[src/rtl/alu_result_mux_pipe.sv]
// rtl/alu_result_mux_pipe.sv - registered N:1 ALU result selector with 2-entry skid buffer
//
// Purpose: on each accepted transfer, pick one of 2**SEL_BITS channel results,
// tag it with its select and a zero flag, and hand it to the consumer through
// a valid/ready handshake. The main/skid pair lets the producer and consumer
// decouple without any combinational ready path.
//
// Ports:
//   clk        in   rising-edge clock
//   reset      in   synchronous, active-high reset
//   in_valid   in   producer offers a set of channel results
//   in_ready   out  block can accept this cycle
//   in_data    in   WIDTH*NUM_IN flattened channels, channel k at [k*WIDTH +: WIDTH]
//   in_sel     in   channel index to select
//   out_valid  out  out_data/out_sel/out_zero hold a valid result
//   out_ready  in   consumer takes the result this cycle
//   out_data   out  selected channel value
//   out_sel    out  select that produced out_data
//   out_zero   out  1 when out_data is zero (registered with its entry)
module alu_result_mux_pipe #(
  parameter int WIDTH    = 32,
  parameter int SEL_BITS = 3
) (
  input  logic                            clk,
  input  logic                            reset,
  input  logic                            in_valid,
  output logic                            in_ready,
  input  logic [WIDTH*(2**SEL_BITS)-1:0]  in_data,
  input  logic [SEL_BITS-1:0]             in_sel,
  output logic                            out_valid,
  input  logic                            out_ready,
  output logic [WIDTH-1:0]                out_data,
  output logic [SEL_BITS-1:0]             out_sel,
  output logic                            out_zero
);

  localparam int NUM_IN = 2 ** SEL_BITS;

  typedef enum logic [1:0] {
    ST_EMPTY = 2'd0,
    ST_ONE   = 2'd1,
    ST_FULL  = 2'd2
  } state_t;

  state_t                state_q, state_d;
  logic [WIDTH-1:0]      main_data_q, main_data_d;
  logic [SEL_BITS-1:0]   main_sel_q, main_sel_d;
  logic                  main_zero_q, main_zero_d;
  logic [WIDTH-1:0]      skid_data_q, skid_data_d;
  logic [SEL_BITS-1:0]   skid_sel_q, skid_sel_d;
  logic                  skid_zero_q, skid_zero_d;

  logic [WIDTH-1:0]      new_data;
  logic                  new_zero;
  logic                  accept;
  logic                  out_xfer;

  // Full decode of the select: every in_sel value maps to exactly one channel.
  always_comb begin
    new_data = '0;
    for (int k = 0; k < NUM_IN; k++) begin
      if (in_sel == SEL_BITS'(k)) begin
        new_data = in_data[k*WIDTH +: WIDTH];
      end
    end
  end

  assign new_zero = (new_data == '0);

  // Ready depends only on registered state and reset, never on out_ready.
  assign in_ready  = (state_q != ST_FULL) && !reset;
  assign out_valid = (state_q != ST_EMPTY);
  assign out_data  = main_data_q;
  assign out_sel   = main_sel_q;
  assign out_zero  = main_zero_q;

  assign accept   = in_valid && in_ready;
  assign out_xfer = out_valid && out_ready;

  always_comb begin
    state_d     = state_q;
    main_data_d = main_data_q;
    main_sel_d  = main_sel_q;
    main_zero_d = main_zero_q;
    skid_data_d = skid_data_q;
    skid_sel_d  = skid_sel_q;
    skid_zero_d = skid_zero_q;

    case (state_q)
      ST_EMPTY: begin
        if (accept) begin
          main_data_d = new_data;
          main_sel_d  = in_sel;
          main_zero_d = new_zero;
          state_d     = ST_ONE;
        end
      end
      ST_ONE: begin
        if (accept && out_xfer) begin
          // Head leaves as the new entry arrives: new entry goes straight to main.
          main_data_d = new_data;
          main_sel_d  = in_sel;
          main_zero_d = new_zero;
        end else if (accept) begin
          skid_data_d = new_data;
          skid_sel_d  = in_sel;
          skid_zero_d = new_zero;
          state_d     = ST_FULL;
        end else if (out_xfer) begin
          state_d = ST_EMPTY;
        end
      end
      ST_FULL: begin
        if (out_xfer) begin
          main_data_d = skid_data_q;
          main_sel_d  = skid_sel_q;
          main_zero_d = skid_zero_q;
          state_d     = ST_ONE;
        end
      end
      default: begin
        state_d = ST_EMPTY;
      end
    endcase
  end

  always_ff @(posedge clk) begin
    if (reset) begin
      state_q     <= ST_EMPTY;
      main_data_q <= '0;
      main_sel_q  <= '0;
      main_zero_q <= 1'b0;
      skid_data_q <= '0;
      skid_sel_q  <= '0;
      skid_zero_q <= 1'b0;
    end else begin
      state_q     <= state_d;
      main_data_q <= main_data_d;
      main_sel_q  <= main_sel_d;
      main_zero_q <= main_zero_d;
      skid_data_q <= skid_data_d;
      skid_sel_q  <= skid_sel_d;
      skid_zero_q <= skid_zero_d;
    end
  end

endmodule

[config.mk]
export PLATFORM = ihp-sg13g2
export DESIGN_NAME = alu_result_mux_pipe
export DESIGN_NICKNAME = d
export VERILOG_FILES = /design/src/rtl/alu_result_mux_pipe.sv
export SDC_FILE = /design/constraint.sdc
export NUM_CORES = 1
export LEC_CHECK = 0
export BUFFER_PORTS_ARGS = -buffer_cell sg13g2_buf_2
export CAP_MARGIN = 15
export CORE_MARGIN = 22
export CORE_UTILIZATION = 40
export DETAILED_ROUTE_END_ITERATION = 7
export GPL_TIMING_DRIVEN = 0
export PLACE_DENSITY = 0.82
export SLEW_MARGIN = 20
export SYNTH_ARGS = -nofsm -noshare
export SYNTH_HDL_FRONTEND = slang
export SYNTH_SLANG_ARGS = --single-unit
[constraint.sdc]
create_clock -name clk -period 1.5 [get_ports clk]
set_clock_uncertainty 0.1 [all_clocks]
set_input_delay 0.075 -clock clk [delete_from_list [all_inputs] [get_ports clk]]
set_output_delay 0.075 -clock clk [all_outputs]
set_load 0.02 [all_outputs]
Yosys cells after proc, flatten, opt, wreduce, memory -nomap -nowiden
Cells that the tools add are included.
{"block": "word_totals", "reg_bits": 74, "word_cells": 62}
{"block": "op_classes", "n_bitwise": 1, "n_reduce_logical": 13, "eq_ne": 15, "mux": 26}
{"cell": "2-to-1 mux 32 bit", "count": 11}
{"cell": "one-hot mux 32 bit (3 select lines)", "count": 1}
{"cell": "zero test 32 bit", "count": 1}
{"cell": "equality test 3 bit (second input constant)", "count": 4}
{"cell": "2-to-1 mux 2 bit", "count": 5}
{"cell": "!= test 2 bit (second input constant)", "count": 5}
{"cell": "2-to-1 mux 3 bit", "count": 3}
{"cell": "one-hot mux 3 bit (3 select lines)", "count": 1}
{"cell": "AND reduction 4 bit", "count": 2}
{"cell": "equality test 3 x 2 -> 1 bit (second input constant)", "count": 2}
{"cell": "one-hot mux 2 bit (3 select lines)", "count": 1}
{"cell": "logical AND 1 bit", "count": 4}
{"cell": "equality test 3 x 1 -> 1 bit (second input constant)", "count": 1}
{"cell": "zero test 3 bit", "count": 1}
{"cell": "2-to-1 mux 1 bit", "count": 3}
{"cell": "!= test 3 bit (second input constant)", "count": 1}
{"cell": "one-hot mux 1 bit (3 select lines)", "count": 1}
{"cell": "AND reduction 3 bit", "count": 1}
{"cell": "nonzero test 3 bit", "count": 1}
{"cell": "equality test 2 x 1 -> 1 bit (second input constant)", "count": 1}
{"cell": "equality test 2 bit (second input constant)", "count": 1}
{"cell": "zero test 2 bit", "count": 1}
{"cell": "nonzero test 2 bit", "count": 1}
{"cell": "zero test 1 bit", "count": 1}
{"cell": "NOT 1 bit", "count": 1}

Logic depth before layout (Yosys ltp)
Gate-level depths: netlist (run 1).
{"block": "logic_depth", "ltp_word": 12, "mapped_depth": 11}

Least setup slack after synthesis (run 1)
OpenSTA, ideal clock, no wires.
{"block": "synth_path", "path_kind": "in2reg", "startpoint": "input in_sel[1]", "endpoint": "register main_zero_q (netlist: out_zero)", "n_path_buf": 2, "setup_ns": 0.139, "path_stages": 9, "arrival_ns": 1.297, "path_slack_ns": -0.036, "cell_sequence": "buf_16 buf_16 mux2_1 mux2_1 a221oi_1 and4_1 nand4_1 or4_1 a221oi_1"}
{"block": "synth_between", "elab_chain_cells": 12, "word_cells_on_any_way": 20}
{"item": "start, declared", "line_no": "29", "text": "input logic [SEL_BITS-1:0] in_sel,"}
{"item": "zero test 3 bit", "line_no": "62", "text": "if (in_sel == SEL_BITS'(k)) begin"}
{"item": "2-to-1 mux 32 bit (7 in series)", "line_no": "62"}
{"item": "2-to-1 mux 32 bit (*)", "line_no": "62"}
{"item": "zero test 32 bit (*)", "line_no": "68", "text": "assign new_zero = (new_data == '0);"}
{"item": "2-to-1 mux 1 bit (on tied branches)", "line_no": "99, 91"}
{"item": "one-hot mux 1 bit (3 select lines) (*)", "line_no": "89", "text": "case (state_q)"}
{"item": "end signal, assigned", "line_no": "140", "text": "main_zero_q <= main_zero_d;"}
{"item": "end, declared", "line_no": "48", "text": "logic main_zero_q, main_zero_d;"}
Mark *: on every way between the ends. The rest lies on a longest branch, timed or not. The select of a mux whose other input is x is not followed.
A chain may end at the register's enable or synchronous reset.

Worst setup path after layout (run 1)
{"block": "layout_path", "startpoint": "input in_sel[1]", "endpoint": "register skid_zero_q"}
{"block": "layout_between", "elab_chain_cells": 10, "word_cells_on_any_way": 17}
{"item": "zero test 3 bit", "line_no": "62"}
{"item": "2-to-1 mux 32 bit (7 in series)", "line_no": "62"}
{"item": "2-to-1 mux 32 bit (*)", "line_no": "62"}
{"item": "zero test 32 bit (*)", "line_no": "68"}
{"item": "end signal, assigned", "line_no": "143", "text": "skid_zero_q <= skid_zero_d;"}
{"item": "end, declared", "line_no": "51", "text": "logic skid_zero_q, skid_zero_d;"}
Mark *: on every way between the ends. The rest lies on a longest branch, timed or not.

==> results of run 1 <==
cell usage in the layout (no fill, tap or decap), types with 34 or more instances in the layout:
master and count:
buf_1 91, a21oi_1 70, buf_8 34, nor2_1 109, tiehi 74, dfrbpq_1 74
mux2_1 64, o21ai_1 34, nand2_1 91, buf_2 321
worst max-delay path, cell delays in order:
cell and delay [ns]:
buf_16 0.06, buf_16 0.06, buf_16 0.07, buf_16 0.07
buf_16 0.07, buf_1 0.09, nor2b_1 0.05, mux4_1 0.22
nand3b_1 0.21, nor2_1 0.09, nand4_1 0.14, or4_1 0.23
buf_1 0.08, o21ai_1 0.08
worst paths after layout:
path                                    end  slack [ns]  cells after the start
worst min-delay path               out_zero        0.09                      5
worst max register to register   state_q[1]        0.04                      8
worst max-delay path            skid_zero_q       -0.04                     14
worst min register to register  out_data[2]        0.19                      2
Yosys cell counts (8+ instances only):
cell type  count  area share
o21ai_1       34       0.028
a22oi_1       22       0.022
buf_1         36       0.024
nand4_1        8      0.0080
mux2_1        68        0.11
mux4_1        18       0.063
nand2b_1      24       0.020
nor2b_1       20       0.017
buf_8          9       0.020
nand3_1       13       0.011
nor3_1        35       0.029
nor2_1       115       0.077
nand2_1       94       0.063
buf_4          8       0.011
dfrbpq_1      74        0.33
buf_2         11      0.0092
a21oi_1       76       0.064
and2_1        30       0.025
a221oi_1      18       0.024
flip-flops by register name, summed over array words and instances (netlist names):
name and cells:
out_data 32, state_q 2, skid_data_q 32, skid_sel_q 3, out_zero 1, out_sel 3, skid_zero_q 1
layout make-up:
type                            count  area [um2]  share of cell area
Clock inverter                      6       32.66            0.001959
Sequential cell                    74        3625              0.2174
Tie cell                           74       537.1             0.03221
Inverter                            9       63.50            0.003809
Buffer                             65       956.2             0.05735
Multi-Input combinational cell    594        6523              0.3912
Clock buffer                       17       749.3             0.04495
Timing Repair Buffer              415        4186              0.2511
repair_timing:
item	CTS	global route
gates cloned	0	0
hold endpoints to repair	2	0
pin swaps	30	27
gates resized for setup	111	54
endpoints found under the setup margin	66	61
setup buffers	25	27
hold buffers	3	0
power by group through the flow:
stage / clock (mW) / sequential (mW) / combinational [mW]
6_report: 2.27 / 2.82 / 1.46
5_1_grt: 2.38 / 2.83 / 1.54
3_5_place_dp: 0 / 2.85 / 1.21
3_3_place_gp: 0 / 2.84 / 1.14
2_1_floorplan: 0 / 2.88 / 0.626
4_1_cts: 2.30 / 2.82 / 1.33
cell families (layout without fill, tap and decap cells):
kind of cell    after synthesis  count (layout)  synth area share
compound gates              156             156            0.1453
flops                        74              74            0.3347
other cells                   1              74         0.0006701
mux                          86              86            0.1772
simple gates                352             352            0.2652
buf+inv                      75             512           0.07689
metrics by stage:
| step | cell area, um2 | total power [mW] |
|---|---|---|
| 6_report | 16670 | 6.554 |
| 5_1_grt | 16670 | 6.748 |
| 4_1_cts | 16070 | 6.455 |
| 3_5_place_dp | 14520 | 4.055 |
| 3_3_place_gp | 14070 | 3.984 |
| 2_1_floorplan | 11370 | 3.505 |
layer usage:
layer,share of wire,wire (um),up-vias,GRT usage
Metal5,0.00083,36,-,0
Metal2,0.45,19400,3560,0.2971
Metal3,0.46,19760,494,0.2093
Metal4,0.091,3945,6,0.01064
Metal1,-,-,3638,-
==> flow_summary.ini, run 1 <==
[power_and_ir_drop]
p_seq_frac = 0.431
clockPowerShare = 0.347
power_switching_mw = 1.411
power_density_nw_per_um2 = 393.1
p_comb_frac = 0.222
peakVddDrop_v = 0.01172
p_leak_nw = 765.1
p_sw_frac = 0.2152
internal_power_mw = 5.143

[finish]
stdcell_count = 1254
antenna_cells = 0
fin_nets = 1513
utilization = 0.6248
areaGrowthSynthToFinish_pct = 53.92
drive_above_1_share = 0.3485
fillers = 1364

[setup_path]
critPathKind = in -> reg
cp_data_arrival_time_ns = 1.61
startpoint_type = primary input
end_kind = flip-flop
rr_startpoint = state_q[1]
crit_fanout = 7
crit_required_ns = 1.56
crit_start = in_sel[1]

[cts]
cts_tree = built
clkSinkCount = 74
cts_buffers = 17
cts_buffer_depth = 2
path_clk_slew_ns = 0.03
root_buffer = buf_8
htreeDepth = 4
clk_latency_ns = 0.29

[die]
die_height_um = 208.6
die_area_um2 = 43500
rows = 43
start_util = 0.4060
ios = 301
taps = 0
fp.coreArea_um2 = 26680
die_w_um = 208.6

[timing]
rsz0062_at_grt = yes
tns_ns = -0.08647
drv_fanout = 1
setup_viol = 2
setup_slack_ns = -0.04361
slew_headroom = 0.8469
fin_crit_ns = 1.544
hold_violations = 0
report.final.slew_viol_count = 0
tightest_slew_ns = 0.3840
period_share = 1.029
whs_ns = 0.08982
clock.fmax_mhz = 647.8

[route]
avgViaCountPerCell = 6.139
ant_nets = 0
drc = 0
drt_wl_total_mm = 43.15
first_iter_violations = 654
firstDrtPassIters = 4
routedWlPerCell_um = 34.41
via_count = 7698

[placement]
hpwl_mm = 34.95
port_buffers = 297
dpl_worst_slack_ns = -1.076
dp_cells = 1177
routabilityCongestion = 0.6570

[logic_synthesis]
syn_inst = 744
syn_avg_cell_area_um2 = 14.56
seq_area_frac_synth = 0.3347
synth-seq-cells = 74
synth.distinct_cells = 31
synth_ff_type = dfrbpq_1
netlist_area_um2 = 10830
yosysWarnings = 1

[global_route]
grt-ovfl-total = 0
grt_pass1_wl_mm = 58.95
grt_usage = 0.1266
grt_max_degree = 17
grt_pass1_vias = 7540
antenna_found_initial = 0

[status]
status = complete, but fails checks
violations = fanout limit, setup timing

[run]
cap_violations = 0

[min_path]
hold_path_class = in -> reg
holdCritStartpoint = reset
No activity file was read; power rests on OpenSTA's default activity.
==> run 2, diff against run 1 <==
--- a/config.mk
+++ b/config.mk
@@ -8,10 +8,10 @@
 export BUFFER_PORTS_ARGS = -buffer_cell sg13g2_buf_2
 export CAP_MARGIN = 15
 export CORE_MARGIN = 22
-export CORE_UTILIZATION = 40
+export CORE_UTILIZATION = 34
 export DETAILED_ROUTE_END_ITERATION = 7
 export GPL_TIMING_DRIVEN = 0
-export PLACE_DENSITY = 0.82
+export PLACE_DENSITY = 0.73
 export SLEW_MARGIN = 20
 export SYNTH_ARGS = -nofsm -noshare
 export SYNTH_HDL_FRONTEND = slang
==> run 2 against run 1 <==
- the run still ends with fanout limit, setup timing unresolved
- first-iteration DRC count is 18% lower
- fmax is 1.6% higher
- die area is 14% higher
- register-to-register slack gained 0.05 ns
- clock-buffer cell count unchanged
- combinational power up 3%
- wire length grew 0.39%
- critical endpoint unchanged
==> flow_summary.ini, run 2 (same netlist as run 1, synthesis figures left out) <==
[status]
status = complete, but fails checks
violations = fanout limit, setup timing

[setup_path]
cpMostUsedCell = buf_8
crit_required_ns = 1.56
critPathKind = in -> reg
path_buf_inv = 8
crit_fanout = 8
slowest_stage = or4_1
max_stage_delay_ns = 0.24
end_kind = flip-flop
path_cells = buf_2 > buf_8 > buf_8 > buf_8 > buf_2 > buf_8 > a221oi_1 > buf_2 > and4_1 > nand4_1 > or4_1 > buf_1 > o21ai_1
startpoint_type = primary input
cpLargestDelayFamily = buffers and inverters
cp_data_arrival_time_ns = 1.58

[die]
die_height_um = 222.5
ios = 301
die_w_um = 222.5
die_area_um2 = 49500
taps = 0
start_util = 0.3424
fp.coreArea_um2 = 31640
rows = 47

[route]
avgViaCountPerCell = 5.986
drc = 0
firstDrtPassIters = 5
via_count = 7572
routedWlPerCell_um = 34.24
first_iter_violations = 538
ant_nets = 0
drt_wl_total_mm = 43.31

[power_and_ir_drop]
p_comb_frac = 0.227
finalPower_mw = 6.602
p_seq_frac = 0.428
p_leak_nw = 1052
power_switching_mw = 1.419
p_sw_frac = 0.2149
power_density_nw_per_um2 = 388.6
internal_power_mw = 5.182
peakVddDrop_v = 0.01619
clockPowerShare = 0.346

[timing]
tightest_slew_ns = 0.3861
setup_viol = 2
hold_violations = 0
report.final.slew_viol_count = 0
setup_slack_ns = -0.01886
clock.fmax_mhz = 658.4
drv_fanout = 1
tns_ns = -0.03691
slew_headroom = 0.8460
period_share = 1.013
fin_crit_ns = 1.519
rsz0062_at_grt = yes

[run]
cap_violations = 0

[placement]
dpl_worst_slack_ns = -1.151
port_buffers = 297
hpwl_mm = 35.98
routabilityCongestion = 0.6630
placed_area_um2 = 14520

[global_route]
antenna_found_initial = 0
grt_pass1_vias = 7590
grt_pass1_wl_mm = 59.83
grt_usage = 0.1134
grt-ovfl-total = 0
grt_max_degree = 17

[finish]
fin_nets = 1524
utilization = 0.5370
final_common_cell = buf_2
ff_latch_area_um2 = 3625
drive_above_1_share = 0.3478
multi_input_area_um2 = 6512
areaGrowthSynthToFinish_pct = 56.85
final_cell_mix = buf_2, nor2_1, buf_1
antenna_cells = 0
fin_area_um2 = 16990
fillers = 1794

[min_path]
hold_path_class = in -> reg

[cts]
path_clk_slew_ns = 0.03
cts_buffers = 17
root_buffer = buf_8
cts_buffer_depth = 2
clk_latency_ns = 0.30
htreeDepth = 4
clkSinkCount = 74
cts_tree = built
-- run 2: final timing paths --
kind	startpoint	endpoint	slack, ns	cells past startpoint
hold / removal	in_data[210]	skid_data_q[18]	0.09	7
setup / recovery	in_sel[2]	skid_zero_q	-0.02	13
hold reg to reg	out_data[16]	out_data[16]	0.19	2
setup reg to reg	state_q[1]	out_data[6]	0.09	10
-- run 2: what timing repair did --
action / in CTS / in global routing
pin swaps: 28 / 27
gates resized for setup: 128 / 55
setup buffers: 50 / 19
endpoints found under the setup margin: 71 / 56
hold buffers: 2 / 0
endpoints found under the hold margin: 2 / 0
-- run 2: layout make-up --
class / count / area share
clock inverter: 6 / 0.001922
multi-input combinational: 594 / 0.3833
sequential: 74 / 0.2134
timing repair buffer: 425 / 0.2595
tie: 74 / 0.03161
inverter: 9 / 0.003845
clock buffer: 17 / 0.04411
buffer: 66 / 0.06237
-- run 2: tightest hold or removal path, stage by stage --
cell	delay, ns
buf_2	0.06
nand2_1	0.03
a21oi_1	0.08
a21oi_2	0.08
nor2_1	0.05
a21oi_1	0.04
nor2_1	0.03
-- run 2: per-layer routing --
metal / GRT usage / wire [um]
Metal5: 0 / 69
Metal4: 0.007081 / 2726
Metal3: 0.1925 / 20470
Metal2: 0.2620 / 20040
-- run 2: power by group through the flow --
stage | sequential, mW | clock [mW] | combinational, mW
after floorplan | 2.88 | 0 | 0.626
after global placement | 2.84 | 0 | 1.15
after detailed placement | 2.85 | 0 | 1.22
after CTS | 2.82 | 2.32 | 1.39
after global routing | 2.83 | 2.40 | 1.60
final | 2.82 | 2.28 | 1.50
-- run 2: metrics by stage --
stage | instances | hold slack (ns)
2_1_floorplan | 817 | 0.03372
3_3_place_gp | 1114 | 0.1445
3_5_place_dp | 1177 | 0.1545
4_1_cts | 1252 | 0.06540
5_1_grt | 1265 | 0.08942
6_report | 1265 | 0.08788
==> run 3, diff against run 2 <==
--- a/config.mk
+++ b/config.mk
@@ -9,8 +9,10 @@
 export CAP_MARGIN = 15
 export CORE_MARGIN = 22
 export CORE_UTILIZATION = 34
+export CTS_BUF_LIST = sg13g2_buf_4 sg13g2_buf_8
 export DETAILED_ROUTE_END_ITERATION = 7
 export GPL_TIMING_DRIVEN = 0
+export HOLD_SLACK_MARGIN = 0.08
 export PLACE_DENSITY = 0.73
 export SLEW_MARGIN = 20
 export SYNTH_ARGS = -nofsm -noshare
==> run 3 against run 2 <==
- the run still ends with fanout limit, setup timing unresolved
- critical path depth unchanged
- largest cell class unchanged
- final cell count grew 0.87%
- largest power group unchanged
- setup slack lost 0.10 ns
- clock-buffer cell count stayed put
- sequential share of layout area fell by 0.27 points
- register-to-register slack got worse by 0.04 ns
==> flow_summary.ini, run 3 (same netlist as run 1, synthesis figures left out) <==
[route]
routedWlPerCell_um = 34.71
avgViaCountPerCell = 6.016
first_iter_violations = 693
firstDrtPassIters = 4
drc = 0
ant_nets = 0
via_count = 7677
drt_wl_total_mm = 44.29

[placement]
routabilityCongestion = 0.6630
hpwl_mm = 35.98
port_buffers = 297
dp_cells = 1177

[cts]
htreeDepth = 4
path_clk_slew_ns = 0.03
cts_tree = built
cts_buffers = 17
root_buffer = buf_8
clkSinkCount = 74
clk_latency_ns = 0.23
cts_buffer_depth = 2

[die]
ios = 301
rows = 47
die_height_um = 222.5
die_w_um = 222.5
taps = 0
die_area_um2 = 49500
start_util = 0.3424
fp.coreArea_um2 = 31640

[finish]
fin_nets = 1535
areaGrowthSynthToFinish_pct = 58.83
final_cell_mix = buf_2, nor2_1, buf_1
fillers = 1773
utilization = 0.5438
final_common_cell = buf_2
stdcell_count = 1276
antenna_cells = 0
drive_above_1_share = 0.3605

[timing]
hold_violations = 0
clock.fmax_mhz = 616.2
rsz0062_at_grt = yes
fin_crit_ns = 1.623
drv_fanout = 1
tightest_slew_ns = 0.2703
period_share = 1.082
report.final.slew_viol_count = 0
setup_slack_ns = -0.1230
slew_headroom = 0.8922
whs_ns = 0.1435
setup_viol = 2

[power_and_ir_drop]
peakVddDrop_v = 0.005062
p_leak_nw = 1045
finalPower_mw = 5.784
power_density_nw_per_um2 = 336.2

[setup_path]
crit_fanout = 8
end_kind = flip-flop
crit_required_ns = 1.49
critPathKind = in -> reg
startpoint_type = primary input
cp_data_arrival_time_ns = 1.61

[global_route]
grt_pass1_vias = 7648
grt-ovfl-total = 0
antenna_found_initial = 0
grt_usage = 0.1144
grt_pass1_wl_mm = 60.47
grt_max_degree = 17

[run]
cap_violations = 0

[status]
status = complete, but fails checks
violations = fanout limit, setup timing

[min_path]
hold_path_class = in -> reg
==> run 3: repair_timing <==
action,in CTS,in global routing
setup buffers,54,26
setup endpoints to repair,72,60
endpoints found under the hold margin,2,0
hold buffers,2,0
pin swaps,31,29
resized for setup,147,62
==> run 3: metrics by stage <==
step / area (um2) / setup WS, ns / TNS [ns]
floorplan: 11370 / 0.001650 / 0
CTS: 16280 / -0.03888 / -0.04082
finish: 17200 / -0.1230 / -0.2420
global route: 17200 / -0.1621 / -0.5072
detailed placement: 14520 / -1.151 / -36.54
global placement: 14070 / -0.4435 / -1.310
==> run 3: layout make-up <==
type	count	area, um2	share of cell area
multi-input cells	594	6554	0.3809
inverters	9	70.76	0.004113
tie cells	74	537.1	0.03122
clock buffers	17	401.0	0.02331
clock inverters	6	32.66	0.001898
flip-flops and latches	74	3625	0.2107
plain buffers	66	1228	0.07140
repair buffers	436	4756	0.2764
==> run 3: critical path, cell delays in order <==
cell and delay (ns):
buf_16 0.06, buf_16 0.07, buf_16 0.08, buf_16 0.07, buf_1 0.13, nand2b_2 0.14
a21oi_1 0.04, a221oi_1 0.18, buf_1 0.13, nand4_1 0.11, or2_1 0.14, or4_1 0.23
a221oi_1 0.14
==> run 3: final timing paths <==
check	slack, ns	from	cells after the start	to
worst min-delay path	0.14	out_ready	5	state_q[0]
worst min register to register	0.19	out_data[16]	2	out_data[16]
worst max register to register	0.05	state_q[1]	8	skid_data_q[3]
worst max-delay path	-0.12	in_sel[1]	13	out_zero
==> run 3: where the power goes <==
group	internal, mW	switching (mW)
Clock	0.836	0.550
Combinational	0.843	0.732
Sequential	2.79	0.0304
==> run 3: metal layers <==
metal / vias up / wire [um] / GRT usage
Metal4: 16 / 3710 / 0.006899
Metal2: 3530 / 19710 / 0.2666
Metal3: 448 / 20780 / 0.1926
Metal1: 3683 / - / -
Metal5: - / 91 / 0
